--- src/rtl/ysyx_22040127_mem_stage.sv ---
// MEM pipeline stage: latches the EX bundle, runs data-memory loads/stores over a
// req/gnt/rvalid port, extends load data and emits the {reg_wen, rd, wdata} bundle.
module ysyx_22040127_mem_stage #(
   parameter int IN_W  = 139,
   parameter int OUT_W = 70
) (
   input  logic             clk,
   input  logic             rst,
   input  logic             ex_to_mem_valid,
   input  logic [IN_W-1:0]  ex_to_mem_bus,
   output logic             mem_allowin,
   output logic             mem_to_wb_valid,
   input  logic             wb_allowin,
   output logic [OUT_W-1:0] mem_to_wb_bus,
   output logic             mem_misalign,
   output logic             dmem_req,
   output logic             dmem_we,
   output logic [63:0]      dmem_addr,
   output logic [63:0]      dmem_wdata,
   output logic [7:0]       dmem_wmask,
   input  logic             dmem_gnt,
   input  logic             dmem_rvalid,
   input  logic [63:0]      dmem_rdata
);

   typedef enum logic [1:0] {IDLE = 2'd0, REQ = 2'd1, RESP = 2'd2, DONE = 2'd3} state_e;

   state_e          state_q;
   logic            req_q;
   logic            mem_valid_q;
   logic [IN_W-1:0] bus_q;
   logic [63:0]     load_data_q;

   // Fields of the resident bundle
   logic        reg_wen;
   logic [4:0]  rd;
   logic [63:0] alu_result;
   logic [63:0] store_data;
   logic        is_load;
   logic        is_store;
   logic [1:0]  size;
   logic        is_unsigned;

   assign reg_wen     = bus_q[138];
   assign rd          = bus_q[137:133];
   assign alu_result  = bus_q[132:69];
   assign store_data  = bus_q[68:5];
   assign is_load     = bus_q[4];
   assign is_store    = bus_q[3];
   assign size        = bus_q[2:1];
   assign is_unsigned = bus_q[0];

   // An access is misaligned when the byte offset is not a multiple of its size.
   function automatic logic offset_misaligned(input logic [2:0] off, input logic [1:0] sz);
      case (sz)
         2'd0:    return 1'b0;
         2'd1:    return off[0];
         2'd2:    return |off[1:0];
         default: return |off;
      endcase
   endfunction

   logic misalign;
   logic mem_op;
   logic in_mem_op;
   logic mem_ready_go;
   logic accept;

   assign misalign  = (is_load || is_store) && offset_misaligned(alu_result[2:0], size);
   assign mem_op    = (is_load || is_store) && !misalign;
   // Incoming bundle decides whether the FSM must launch a request on acceptance.
   assign in_mem_op = (ex_to_mem_bus[4] || ex_to_mem_bus[3]) &&
                      !offset_misaligned(ex_to_mem_bus[71:69], ex_to_mem_bus[2:1]);

   assign mem_ready_go    = !mem_op || (state_q == DONE);
   assign mem_allowin     = !mem_valid_q || (mem_ready_go && wb_allowin);
   assign mem_to_wb_valid = mem_valid_q && mem_ready_go;
   assign accept          = ex_to_mem_valid && mem_allowin;
   assign mem_misalign    = mem_to_wb_valid && misalign;

   // Memory port is driven entirely from the latched bundle, so it is stable until gnt.
   logic [7:0] size_mask;
   always_comb begin
      // NOTE: every branch of a combinational case must assign, or a latch is inferred;
      // the default supplies the fall-through value.
      size_mask = 8'hFF;
      case (size)
         2'd0:    size_mask = 8'h01;
         2'd1:    size_mask = 8'h03;
         2'd2:    size_mask = 8'h0F;
         default: size_mask = 8'hFF;
      endcase
   end

   assign dmem_req   = req_q;
   assign dmem_we    = is_store;
   assign dmem_addr  = {alu_result[63:3], 3'b000};
   assign dmem_wdata = store_data << {alu_result[2:0], 3'b000};
   assign dmem_wmask = size_mask << alu_result[2:0];

   // Align the returned doubleword and sign/zero-extend to 64 bits.
   logic [63:0] shifted;
   logic [63:0] load_ext;
   always_comb begin
      shifted  = dmem_rdata >> {alu_result[2:0], 3'b000};
      load_ext = shifted;
      case (size)
         2'd0:    load_ext = is_unsigned ? {56'd0, shifted[7:0]}  : {{56{shifted[7]}},  shifted[7:0]};
         2'd1:    load_ext = is_unsigned ? {48'd0, shifted[15:0]} : {{48{shifted[15]}}, shifted[15:0]};
         2'd2:    load_ext = is_unsigned ? {32'd0, shifted[31:0]} : {{32{shifted[31]}}, shifted[31:0]};
         default: load_ext = shifted;
      endcase
   end

   // Writeback bundle: stores and misaligned accesses never write the register file.
   logic        out_wen;
   logic [63:0] out_wdata;
   assign out_wen       = reg_wen && !is_store && !misalign;
   assign out_wdata     = (is_load && !misalign) ? load_data_q : alu_result;
   assign mem_to_wb_bus = {out_wen, rd, out_wdata};

   // Stage occupancy and bundle register, updated whenever the stage can take a new bundle.
   always_ff @(posedge clk or negedge rst) begin
      if (!rst) begin
         // NOTE: sequential state uses non-blocking assignments so every flop samples
         // pre-edge values regardless of statement order.
         mem_valid_q <= 1'b0;
         bus_q       <= '0;
      end else if (mem_allowin) begin
         mem_valid_q <= ex_to_mem_valid;
         if (ex_to_mem_valid) bus_q <= ex_to_mem_bus;
      end
   end

   // Memory access FSM with registered request and load-data capture.
   always_ff @(posedge clk or negedge rst) begin
      if (!rst) begin
         state_q     <= IDLE;
         req_q       <= 1'b0;
         // NOTE: the load-data register is reset too, so a stale value can never reach
         // writeback after a mid-transaction reset.
         load_data_q <= '0;
      end else begin
         case (state_q)
            IDLE: begin
               if (accept && in_mem_op) begin
                  state_q <= REQ;
                  req_q   <= 1'b1;
               end
            end
            REQ: begin
               if (dmem_gnt) begin
                  req_q   <= 1'b0;
                  state_q <= is_store ? DONE : RESP;
               end
            end
            RESP: begin
               if (dmem_rvalid) begin
                  load_data_q <= load_ext;
                  state_q     <= DONE;
               end
            end
            default: begin
               if (wb_allowin) begin
                  if (accept && in_mem_op) begin
                     state_q <= REQ;
                     req_q   <= 1'b1;
                  end else begin
                     state_q <= IDLE;
                  end
               end
            end
         endcase
      end
   end

endmodule
--- config.mk ---
export PLATFORM = ihp-sg13g2
export DESIGN_NAME = ysyx_22040127_mem_stage
export DESIGN_NICKNAME = d
export VERILOG_FILES = /design/src/rtl/ysyx_22040127_mem_stage.sv
export SDC_FILE = /design/constraint.sdc
export NUM_CORES = 1
export LEC_CHECK = 0
export BUFFER_PORTS_ARGS = -buffer_cell sg13g2_buf_2
export CAP_MARGIN = 20
export CORE_MARGIN = 20
export CORE_UTILIZATION = 40
export DETAILED_ROUTE_END_ITERATION = 16
export GPL_TIMING_DRIVEN = 0
export PLACE_DENSITY = 0.76
export RECOVER_POWER = 25
export SLEW_MARGIN = 10
export SYNTH_ARGS = -nofsm -noshare
export SYNTH_HDL_FRONTEND = slang
export SYNTH_SLANG_ARGS = --single-unit
--- constraint.sdc ---
create_clock -name clk -period 2.8 [get_ports clk]
set_input_delay 0.28 -clock clk [delete_from_list [all_inputs] [get_ports clk]]
set_output_delay 0.28 -clock clk [all_outputs]
set_load 0.01 [all_outputs]
Yosys cells after proc, flatten, opt, wreduce, memory -nomap -nowiden
Index checks and enable logic that the tools add are counted.
W data, S select, Z words.

cells by class
  equality and inequality tests = 10
  shift operators = 3
  multiplexer cells = 19
  bitwise gates (word level) = 1
  reduce and logical (&&, ||, !) cells = 33

operator list
  cell                  count
  $mux W64              4
  $pmux W64 S3          1
  $shl A64 B6 Y64       1
  $shr A64 B6 Y64       1
  $pmux W8 S3           1
  $logic_and A1 B1 Y1   11
  $pmux W1 S3           3
  $eq A2 B2 Y1 const B  4
  $mux W2               4
  $shl A8 B3 Y8         1
  $eq A2 B1 Y1 const B  3
  $logic_not A2 Y1      3
  $ne A2 B2 Y1 const B  3
  $pmux W2 S3           1
  $reduce_or A3 Y1      2
  $logic_not A1 Y1      5
  $mux W1               5
  $logic_or A1 B1 Y1    4
  $reduce_and A2 Y1     2
  $reduce_and A4 Y1     1
  $reduce_bool A4 Y1    1
  $reduce_or A2 Y1      2
  $reduce_and A3 Y1     1
  $reduce_bool A3 Y1    1
  $not A1 Y1            1

word-level totals
  register bits = 207
  input port bits = 209
  output and inout port bits = 211
  logic and storage cells = 71

Logic depth before layout (Yosys ltp)
  depth after elaboration = 14
  mapped depth = 10
  gate-level depth less buffers = 5

Worst setup path after synthesis
Ideal clock, no wire load.

  kind = register to output
  start = register bus_q[69]
  end = output dmem_wdata[54]
  data arrival time = 1.095 ns
  required time = 2.520 ns
  setup slack = 1.425 ns
  stages on the path, launching flop included = 8
  path through = dfrbpq_1 -> buf_4 -> buf_8 -> buf_4 -> buf_4 -> buf_2 -> mux2_1 -> mux4_1

between the ends
  longest elaborated chain between the ends = 1

ends and longest elaborated chain
  what                      RTL line  source
  start: declaration        31        logic [IN_W-1:0] bus_q;
  start signal: assignment  131       if (ex_to_mem_valid) bus_q <= ex_to_mem_bus;
  $shl A64 B6 Y64           98        assign dmem_wdata = store_data << {alu_result[2:0], 3'b000};
  end: declaration          19        output logic [63:0] dmem_wdata,

Every way passes these cells.

Worst setup path after layout
  start = register bus_q[69]
  end = output dmem_wdata[53]

The elaborated chain is that of the path after synthesis.

==> impl_table.tex <==
\begin{tabular}{lr}
\hline
Metric & Value \\
\hline
\multicolumn{2}{l}{\textbf{Outcome}} \\
\quad Status & finished clean \\
\multicolumn{2}{l}{\textbf{Floorplan}} \\
\quad Die outline height & 281 microns \\
\quad Total Die Area & 78700 sq um \\
\quad Starting density of the core & 41.1\% \\
\quad X dimension of the die & 281 microns \\
\quad Number of tap instances & 0 \\
\quad Site row count & 62 \\
\quad Area of the core & 56200 sq um \\
\quad I/O pin total & 420 \\
\multicolumn{2}{l}{\textbf{Drt}} \\
\quad Avg WL per Cell & 40.5 microns \\
\quad Vias/cell & 6.54 \\
\quad Number of design-rule violations left by the first detailed-router iteration & 854 \\
\quad \# DRC & 0 \\
\quad Metal3 routed WL & 35200 microns \\
\quad Total Wirelength & 77600 microns \\
\quad Metal4 routed WL & 5990 microns \\
\quad Number of iterations in the first detailed-routing pass & 5 \\
\quad Antenna Nets Post-Route & 0 \\
\quad Vias after detailed routing & 12.5k \\
\quad Total routed wire length on the Metal2 layer & 36300 microns \\
\multicolumn{2}{l}{\textbf{STA}} \\
\quad Measured slew at the worst slew-check pin & 0.519 ns \\
\quad Final setup skew & 0.0108 ns \\
\quad Number of max-fanout violations in the final report & 0 \\
\quad Final Hold Viols & 0 \\
\quad Setup violation total in the final timing report & 0 \\
\quad Remaining max-slew budget at the tightest pin & 79.3\% \\
\quad Clock period minus worst slack & 2.67 ns \\
\quad Unrepaired setup endpoints after global routing & false \\
\quad Worst hold slack & 0.134 ns \\
\quad Total count of max-transition violations in the final report & 0 \\
\quad Smallest setup slack after layout & 0.130 ns \\
\quad Final period util & 95.3\% \\
\quad Max Fclk & 375 MHz \\
\multicolumn{2}{l}{\textbf{Logic synthesis}} \\
\quad Mapped Area & 23100 sq um \\
\quad Cell with the most instances after synthesis & sg13g2\_mux2\_1 \\
\quad Most common library cells after synthesis & sg13g2\_mux2\_1, sg13g2\_dfrbpq\_1, sg13g2\_o21ai\_1 \\
\quad Synth area leader & sg13g2\_dfrbpq\_1 \\
\quad Top-area cell type share of the netlist area & 43.8\% \\
\quad Number of synthesized register bits & 207 \\
\quad Cell count after synthesis & 1323 \\
\quad Top cells by area, synth & sg13g2\_dfrbpq\_1, sg13g2\_mux2\_1, sg13g2\_o21ai\_1, sg13g2\_nand2\_1, sg13g2\_buf\_1 \\
\quad Number of distinct library cells after synthesis & 27 \\
\quad Syn\_area\_per\_cell & 17.5 sq um \\
\quad Sequential fraction of the synthesis area & 43.8\% \\
\quad Prevailing post-synth register cell & sg13g2\_dfrbpq\_1 \\
\quad Synthesis Warnings & 1 \\
\multicolumn{2}{l}{\textbf{GRT}} \\
\quad Total global routing track utilization & 12.4\% \\
\quad Vias in the first global route & 12.7k \\
\quad Initial antenna violation count & 0 \\
\quad First-pass GRT wire length & 107000 microns \\
\quad Remaining global-route overflow & 0 \\
\quad Maximum number of pins on one net before global-route repair & 9 \\
\multicolumn{2}{l}{\textbf{Cells and area}} \\
\quad Area delta synth->final & 26.3\% \\
\quad Utilization after layout & 52.0\% \\
\quad Total non-filler cell area in the finished layout & 29200 sq um \\
\quad Antenna cell count & 0 \\
\quad Fillcell total & 3201 \\
\quad Total number of nets in the final design & 2124 \\
\quad Fraction of layout cells with a size suffix above 1 & 24.3\% \\
\multicolumn{2}{l}{\textbf{Clock network}} \\
\quad Number of hold buffers added after cts & 0 \\
\quad Clock transition at path regs & 0.03 ns \\
\quad Level count of the clock H-tree & 2 \\
\quad Clock latency of the later-clocked register in the worst-skew pair & 0.32 ns \\
\quad CTS Sinks & 207 \\
\quad Deepest clock path buffer count & 3 \\
\quad CTS root buf & sg13g2\_buf\_8 \\
\quad CTS tree & built \\
\quad \# Post-CTS Setup Buffers & 0 \\
\quad Number of CTS-inserted buffers & 31 \\
\multicolumn{2}{l}{\textbf{Placed design}} \\
\quad Placed Instance Area & 28000 sq um \\
\quad Weighted congestion at the end of routability-driven global placement & 0.616 \\
\quad Count of buffers inserted at the top-level ports & 416 \\
\quad Half-perimeter wire length after placement & 65600 microns \\
\quad Pre-CTS WS & 0.218 ns \\
\multicolumn{2}{l}{\textbf{Setup path}} \\
\quad Data arrival at the endpoint of the critical path & 2.39 ns \\
\quad Startpoint of the worst register-to-register path & bus\_q[1] \\
\quad Cell at the slowest stage of the critical path & sg13g2\_mux2\_1 \\
\quad Worst path cell trace & buf\_4 > buf\_8 > buf\_1 > buf\_4 > buf\_2 > buf\_4 > buf\_2 > buf\_2 > buf\_1 > mux2\_1 > mux4\_1 > buf\_2 \\
\quad Maximum cell stage delay along the critical path & 0.23 ns \\
\quad Worst setup startpoint & bus\_q[69] \\
\quad Reg2Reg Capture Point & bus\_q[66] \\
\quad CP Depth & 12 \\
\quad Register-to-register path setup slack & 0.33 ns \\
\quad Crit path max-delay family & buffers and inverters \\
\quad Critical Path Most Common Cell & sg13g2\_buf\_2 \\
\quad Kind of start point of the critical path & flop \\
\quad Maximum net fanout on the critical path & 8 \\
\quad Critical Setup Path Class & flop to output pin \\
\quad Data required time of the critical path & 2.52 ns \\
\quad Sum of buffers and inverters on the critical path & 10 \\
\quad Register-to-Register Path Depth & 13 \\
\quad Worst setup path end & dmem\_wdata[53] \\
\quad Crit end category & output pin \\
\multicolumn{2}{l}{\textbf{Pwr}} \\
\quad Peak supply drop & 10.1 mV \\
\quad Design Power & 0.0187 W \\
\quad Power per unit of standard cell area & 639 nW/um\^{}2 \\
\quad Leak & 1890 nW \\
\multicolumn{2}{l}{\textbf{Min path}} \\
\quad Hold wc startpoint & ex\_to\_mem\_valid \\
\quad Hold Crit Class & input port to flop \\
\multicolumn{2}{l}{\textbf{Flow run}} \\
\quad Max-Cap Viols & 0 \\
\hline
\end{tabular}
area by class of cell:
class,count,area (sq um),share of cell area [%]
Buffer,186,1910,6.54
Clock inverter,1,5.44,0.0186
Tie cell,3,21.8,0.0745
Inverter,69,376,1.28
Sequential cell,207,10100,34.7
Clock buffer,33,1390,4.75
Timing Repair Buffer,557,4690,16.0
Multi-Input combinational cell,860,10700,36.6
cell families (layout without fill, tap and decap cells):
family	after synthesis	after routing	share of synthesized area [%]
simple gates	308	308	10.7
mux	286	286	23.5
compound gates	266	266	12.1
buf+inv	255	846	9.89
flops	207	207	43.8
other cells	1	3	0.0314
power by group:
| part | switching [W] | internal (W) | total [W] |
|---|---|---|---|
| registers | 0.000632 | 0.00600 | 0.00663 |
| clock network | 0.000919 | 0.00158 | 0.00250 |
| logic | 0.00522 | 0.00434 | 0.00956 |
sequential cells by signal, indices dropped and copies added (netlist names):
| name | cells |
|---|---|
| mem_valid_q | 1 |
| dmem_req | 1 |
| state_q | 2 |
| bus_q | 139 |
| load_data_q | 64 |
per-layer routing:
layer | part of all wire (%) | vias up | global-route usage, %
Metal3 | 45 | 600 | 20.0
Metal2 | 47 | 5952 | 28.6
Metal4 | 7.7 | 5 | 2.01
Metal5 | 0.052 | - | 0
Metal1 | - | 5968 | -
worst min path at each step:
stage / end / slack (ns) / cells past startpoint
finish: mem_valid_q / 0.13 / 2
detailed placement: load_data_q[3] / 0.28 / 2
CTS: mem_valid_q / 0.11 / 2
global route: mem_valid_q / 0.11 / 2
global placement: load_data_q[2] / 0.28 / 2
floorplan: load_data_q[0] / 0.26 / 2
placed cells by master (no fill, tap or decap), types with 6 or more instances in the layout:
| cell | netlist | layout |
|---|---|---|
| sg13g2_buf_8 | 22 | 27 |
| sg13g2_inv_1 | 69 | 70 |
| sg13g2_buf_4 | 13 | 13 |
| sg13g2_a22oi_1 | 65 | 65 |
| sg13g2_nand3_1 | 27 | 27 |
| sg13g2_and2_1 | 17 | 17 |
| sg13g2_a21oi_1 | 24 | 24 |
| sg13g2_nand2_1 | 119 | 119 |
| sg13g2_o21ai_1 | 124 | 124 |
| sg13g2_nor2_1 | 66 | 66 |
| sg13g2_nor3_1 | 19 | 19 |
| sg13g2_mux4_1 | 12 | 12 |
| sg13g2_buf_1 | 111 | 313 |
| sg13g2_a21o_1 | 6 | 6 |
| sg13g2_buf_2 | 39 | 394 |
| sg13g2_mux2_1 | 274 | 274 |
| sg13g2_dfrbpq_1 | 207 | 207 |
| sg13g2_nand2b_1 | 22 | 22 |
| sg13g2_or2_1 | 16 | 16 |
| sg13g2_nor2b_1 | 19 | 19 |
| sg13g2_buf_16 | 1 | 29 |
| sg13g2_a221oi_1 | 46 | 46 |
repair_timing:
action                                 in CTS  in global routing
endpoints found under the hold margin       0                  0
pin swaps                                   0                  2
setup endpoints to repair                  13                 39
gates resized for setup                     2                  5
per-stage QoR:
step | TNS (ns) | instances
finish | 0 | 1916
global route | 0 | 1916
CTS | 0 | 1916
detailed placement | 0 | 1882
global placement | -40.62 | 1741
floorplan | 0 | 1325
Note: power is estimated with default switching activity, not from simulation.
